## src/rtl/reg_bank_pkg.sv

```systemverilog
// rtl/reg_bank_pkg.sv - shared widths, types and reset constants for the MIPS register bank
package reg_bank_pkg;

    localparam int DATA_W   = 32;
    localparam int ADDR_W   = 5;
    localparam int NUM_REGS = 1 << ADDR_W;

    typedef logic [ADDR_W-1:0] reg_idx_t;
    typedef logic [DATA_W-1:0] word_t;

    localparam reg_idx_t REG_ZERO        = 5'd0;
    localparam reg_idx_t REG_SP          = 5'd29;
    localparam word_t    SP_INIT_DEFAULT = 32'd227;

    // $sp comes out of reset pointing at the top of the stack; everything else is cleared.
    function automatic word_t reset_value(reg_idx_t idx, word_t sp_init);
        return (idx == REG_SP) ? sp_init : '0;
    endfunction

endpackage

```

## src/rtl/reg_bank_if.sv

```systemverilog
// rtl/reg_bank_if.sv - write-back and dual read bus between the datapath and the register bank
interface reg_bank_if;
    import reg_bank_pkg::*;

    logic     reg_write;
    reg_idx_t write_reg;
    word_t    write_data;
    reg_idx_t read_reg_1;
    reg_idx_t read_reg_2;
    word_t    read_data_1;
    word_t    read_data_2;

    modport master (
        output reg_write, write_reg, write_data, read_reg_1, read_reg_2,
        input  read_data_1, read_data_2
    );

    modport slave (
        input  reg_write, write_reg, write_data, read_reg_1, read_reg_2,
        output read_data_1, read_data_2
    );

endinterface

```

## src/rtl/reg_read_port.sv

```systemverilog
// rtl/reg_read_port.sv - one combinational read port; $zero forcing and, with REG_BANK_WRITE_BYPASS_EN, write-through forwarding
module reg_read_port
    import reg_bank_pkg::*;
(
    output word_t    data_o,
    input  reg_idx_t idx_i,
    input  word_t    regs_i [NUM_REGS]
`ifdef REG_BANK_WRITE_BYPASS_EN
    ,
    input  logic     byp_en_i,
    input  reg_idx_t byp_idx_i,
    input  word_t    byp_data_i
`endif
);

    always_comb begin
        data_o = regs_i[idx_i];
`ifdef REG_BANK_WRITE_BYPASS_EN
        if (byp_en_i && (byp_idx_i == idx_i)) begin
            data_o = byp_data_i;
        end
`endif
        // Zero check last so no forwarding path can ever make $zero non-zero.
        if (idx_i == REG_ZERO) begin
            data_o = '0;
        end
    end

endmodule

```

## src/rtl/reg_bank.sv

```systemverilog
// rtl/reg_bank.sv - 32x32 register file, sync write / comb read; optional REG_BANK_WRITE_BYPASS_EN forwarding
module reg_bank
    import reg_bank_pkg::*;
#(
    parameter word_t SP_INIT = SP_INIT_DEFAULT
) (
    input  logic       clk,
    input  logic       reset_n,
    reg_bank_if.slave  bus
);

    word_t regs_q [NUM_REGS];
    word_t regs_d [NUM_REGS];
    logic  wr_en;

    assign wr_en = bus.reg_write && (bus.write_reg != REG_ZERO);

    always_comb begin
        regs_d = regs_q;
        if (wr_en) begin
            regs_d[bus.write_reg] = bus.write_data;
        end
    end

    always_ff @(posedge clk or negedge reset_n) begin
        if (!reset_n) begin
            for (int i = 0; i < NUM_REGS; i++) begin
                regs_q[i] <= reset_value(reg_idx_t'(i), SP_INIT);
            end
        end else begin
            regs_q <= regs_d;
        end
    end

`ifdef REG_BANK_WRITE_BYPASS_EN
    // A write held off by reset must not leak onto the read ports either.
    logic byp_en;
    assign byp_en = wr_en && reset_n;
`endif

    reg_read_port u_rd1 (
        .data_o     (bus.read_data_1),
        .idx_i      (bus.read_reg_1),
        .regs_i     (regs_q)
`ifdef REG_BANK_WRITE_BYPASS_EN
        ,
        .byp_en_i   (byp_en),
        .byp_idx_i  (bus.write_reg),
        .byp_data_i (bus.write_data)
`endif
    );

    reg_read_port u_rd2 (
        .data_o     (bus.read_data_2),
        .idx_i      (bus.read_reg_2),
        .regs_i     (regs_q)
`ifdef REG_BANK_WRITE_BYPASS_EN
        ,
        .byp_en_i   (byp_en),
        .byp_idx_i  (bus.write_reg),
        .byp_data_i (bus.write_data)
`endif
    );

endmodule

```

## src/flat_wrapper.sv

```systemverilog
// flat-port wrapper written by rule: the top's interface ports become plain ports
module reg_bank_flat import reg_bank_pkg::*;
#(
    parameter word_t SP_INIT = SP_INIT_DEFAULT
)
  (clk, reset_n, bus_reg_write, bus_write_reg, bus_write_data, bus_read_reg_1, bus_read_reg_2, bus_read_data_1, bus_read_data_2);
  reg_bank_if bus_i ();
  input  logic clk;
  input  logic reset_n;
  input wire logic [$bits(bus_i.reg_write)-1:0] bus_reg_write;
  input wire logic [$bits(bus_i.write_reg)-1:0] bus_write_reg;
  input wire logic [$bits(bus_i.write_data)-1:0] bus_write_data;
  input wire logic [$bits(bus_i.read_reg_1)-1:0] bus_read_reg_1;
  input wire logic [$bits(bus_i.read_reg_2)-1:0] bus_read_reg_2;
  output wire logic [$bits(bus_i.read_data_1)-1:0] bus_read_data_1;
  output wire logic [$bits(bus_i.read_data_2)-1:0] bus_read_data_2;
  assign bus_i.reg_write = bus_reg_write;
  assign bus_i.write_reg = bus_write_reg;
  assign bus_i.write_data = bus_write_data;
  assign bus_i.read_reg_1 = bus_read_reg_1;
  assign bus_i.read_reg_2 = bus_read_reg_2;
  assign bus_read_data_1 = bus_i.read_data_1;
  assign bus_read_data_2 = bus_i.read_data_2;
  reg_bank #(.SP_INIT(SP_INIT)) u_core (.clk(clk), .reset_n(reset_n), .bus(bus_i));
endmodule
```

## config.mk

```make
export PLATFORM = ihp-sg13g2
export DESIGN_NAME = reg_bank_flat
export DESIGN_NICKNAME = d
export VERILOG_FILES = /design/src/rtl/reg_bank_pkg.sv /design/src/rtl/reg_bank_if.sv /design/src/rtl/reg_read_port.sv /design/src/rtl/reg_bank.sv /design/src/flat_wrapper.sv
export SDC_FILE = /design/constraint.sdc
export NUM_CORES = 2
export LEC_CHECK = 0
export BUFFER_PORTS_ARGS = -buffer_cell sg13g2_buf_2
export CORE_MARGIN = 20
export CORE_UTILIZATION = 31
export DETAILED_ROUTE_END_ITERATION = 8
export PLACE_DENSITY = 0.49
export SLEW_MARGIN = 20
export SYNTH_ARGS = -nofsm -noshare
export SYNTH_HDL_FRONTEND = slang
export SYNTH_SLANG_ARGS = --single-unit
```

## constraint.sdc

```tcl
create_clock -name clk -period 1.45 [get_ports clk]
set_clock_uncertainty 0.15 [all_clocks]
set_input_delay 0.145 -clock clk [delete_from_list [all_inputs] [get_ports clk]]
set_output_delay 0.145 -clock clk [all_outputs]
set_load 0.05 [all_outputs]
```

==> impl_metrics.ini <==
[synth]
synth-seq-area-share_pct = 48.43
yosys_warnings = 1
syn_nets = 3722
netlist_instances = 3672
synth_area_sq_um = 100300
yosysTopAreaCell = dfrbpq_1
ys_ff_latch = 992
synthDistinctLibCells = 33
synthTopCellsByArea = dfrbpq_1 48%, mux2_1 22%, mux4_1 17%
ys.flop_type = dfrbpq_1
synth.most_common_cell = mux2_1
yosysTopAreaCellShare_pct = 48.43
synthTopCellsByCount = 1219 x mux2_1, 992 x dfrbpq_1, 451 x mux4_1, 152 x buf_1, 145 x buf_8
postSynthAreaPerCell_sq_um = 27.33

[clocking]
worstSkewPairLatency_ns = 0.43
cts_buffer_depth = 4
clkTransAtPathRegs_ns = 0.03
cts_tree = built
clock-sinks = 992
htree_levels = 5
cts-buffers-inserted = 173
root_buffer = buf_16

[power]
leakagePower_nw = 13550
p_total_mw = 87.43
power_density_nw_per_um2 = 712.4
peakVddDrop_uv = 17540

[job]
cap_violations = 0

[global_route]
grt_pass1_vias = 39110
grt_util_all_layers_pct = 8.985
antenna_found_initial = 4
grt_max_degree = 17
overflow = 0
grt_pass1_wl_um = 365400

[finish]
largest_reg_flops = 992
fillers = 18610
instances_no_fill = 4793
area_delta_synth_final_pct = 22.31
top_regs = u_core.regs_q (992)
largest_register = u_core.regs_q
final_core_util_pct = 38.34
design_area_sq_um = 122700
drive_gt1_share_pct = 27.56
n_antenna_cell = 0
fin_nets = 4841

[floorplan]
core-area_sq_um = 320100
die_h_um = 608.9
io_pins = 114
die_w_um = 608.9
die_area_sq_um = 370800
tap_cells = 0
initial_core_util_pct = 31.35
fp-row-count = 149

[placement]
dpl_cell_area_sq_um = 111200
dp_slack_ns = -0.7458
globalplace.congestion = 0.4652
dp_hpwl_um = 202200
placed_cells = 4482
place.port_buffers = 113

[sta]
holdWs_ns = 0.1476
hold_viol_final = 0
fin_ws_ns = -0.5537
max_freq_mhz = 499.1
drv_fanout = 1
relSlewSlack_pct = 77.62
setup_violations = 104
fin_crit_sh_pct = 138.2
rsz0062_at_grt = true
finalMaxSlewViolations = 0
tns_ns = -15.99
min_period_ns = 2.004
max_slew.worst_pin.slew_ns = 0.5613

[worst_setup_path]
end_kind = output pin
start_kind = input port
crit_type = in2out
critical_path_arrival_ns = 1.71
cp.required_ns = 1.15
worstPathMaxFanout = 8

[routing]
first_pass_iters = 5
first_iter_violations = 1626
wl_um = 264500
drcViolationCount = 0
drtAntennaViolNets = 0
vias = 35230
viasPerCell = 7.351
wl_per_cell_um = 55.18

[min_path]
hold_path_class = in2reg

[run_status]
failed_checks = fanout limit, setup timing
outcome = finished, violations left
[what timing repair did]
action	4_1_cts	5_1_grt
hold buffers	41	0
endpoints found under the hold margin	911	0
resized for setup	396	121
setup buffers	66	36
pin swaps	147	105
endpoints found under the setup margin	64	88
[area by class of cell]
type	instances	area, sq um	area share [%]
Multi-Input combinational cell	2200	44710	36.43
Sequential cell	992	49030	39.95
Inverter	12	72.58	0.05913
Timing Repair Buffer	1412	20890	17.02
Clock buffer	177	8029	6.542
[layout by cell type, fill, tap and decap left out, drive strengths merged]
master       synthesis  final
a21o                 3      3
a21oi               25     25
a221oi              25     25
a22oi              132    132
and2                 2      2
buf                468   1549
dfrbpq             992    992
dlygate4sd3          0     40
inv                 12     12
mux2              1219   1219
mux4               451    451
nand2              116    116
nand2b              19     19
nand3               11     11
nand3b               2      2
nand4                2      2
nor2                73     73
nor2b               17     17
nor3                25     25
nor4                 8      8
o21ai               62     62
or2                  5      5
or3                  2      2
or4                  1      1
[power by group]
group / total [mW] / switching, mW / internal [mW]
sequential: 46.9 / 2.65 / 44.3
clock: 26.9 / 9.10 / 17.8
combinational: 13.6 / 5.18 / 8.45
total: 87.4 / 16.9 / 70.5
[layer usage]
layer | track usage [%] | wire (um) | up-vias
Metal1 | - | - | 17520
Metal4 | 0.07511 | 2530 | 0
Metal3 | 16.06 | 128600 | 330
Metal2 | 20.12 | 133400 | 17380
Metal5 | 0 | 0 | -
[worst max-delay path, stage by stage]
cell and delay [ns]:
buf_4 0.11, buf_16 0.10, buf_2 0.10, buf_2 0.10
nor2b_2 0.17, a221oi_1 0.12, nor2_1 0.09, a221oi_1 0.08
a221oi_1 0.39, buf_4 0.28
[path summary, 6_finish.rpt]
| path | slack [ns] | startpoint | cells after the start | end |
|---|---|---|---|---|
| setup / recovery | -0.55 | bus_read_reg_2[2] | 10 | bus_read_data_2[19] |
| setup reg to reg | 0.71 | u_core.regs_q[597]$_DFFE_PN0P_ | 3 | u_core.regs_q[597]$_DFFE_PN0P_ |
| hold reg to reg | 0.16 | u_core.regs_q[64]$_DFFE_PN1P_ | 2 | u_core.regs_q[64]$_DFFE_PN1P_ |
| hold / removal | 0.15 | bus_reg_write | 6 | u_core.regs_q[523]$_DFFE_PN0P_ |
| min in group asynchronous | 0.21 | reset_n | 2 | u_core.regs_q[321]$_DFFE_PN0P_ |
| max in group asynchronous | 0.19 | reset_n | 7 | u_core.regs_q[781]$_DFFE_PN0P_ |
[logic make-up after synthesis]
| family | synth area share, % |
|---|---|
| multiplexers | 39.17 |
| flip-flops | 48.43 |
| buffers and inverters | 7.439 |
| AND/OR/NAND/NOR | 2.345 |
| AO/OA/AOI/OAI | 2.613 |
Power figures use the tool's default switching activity.
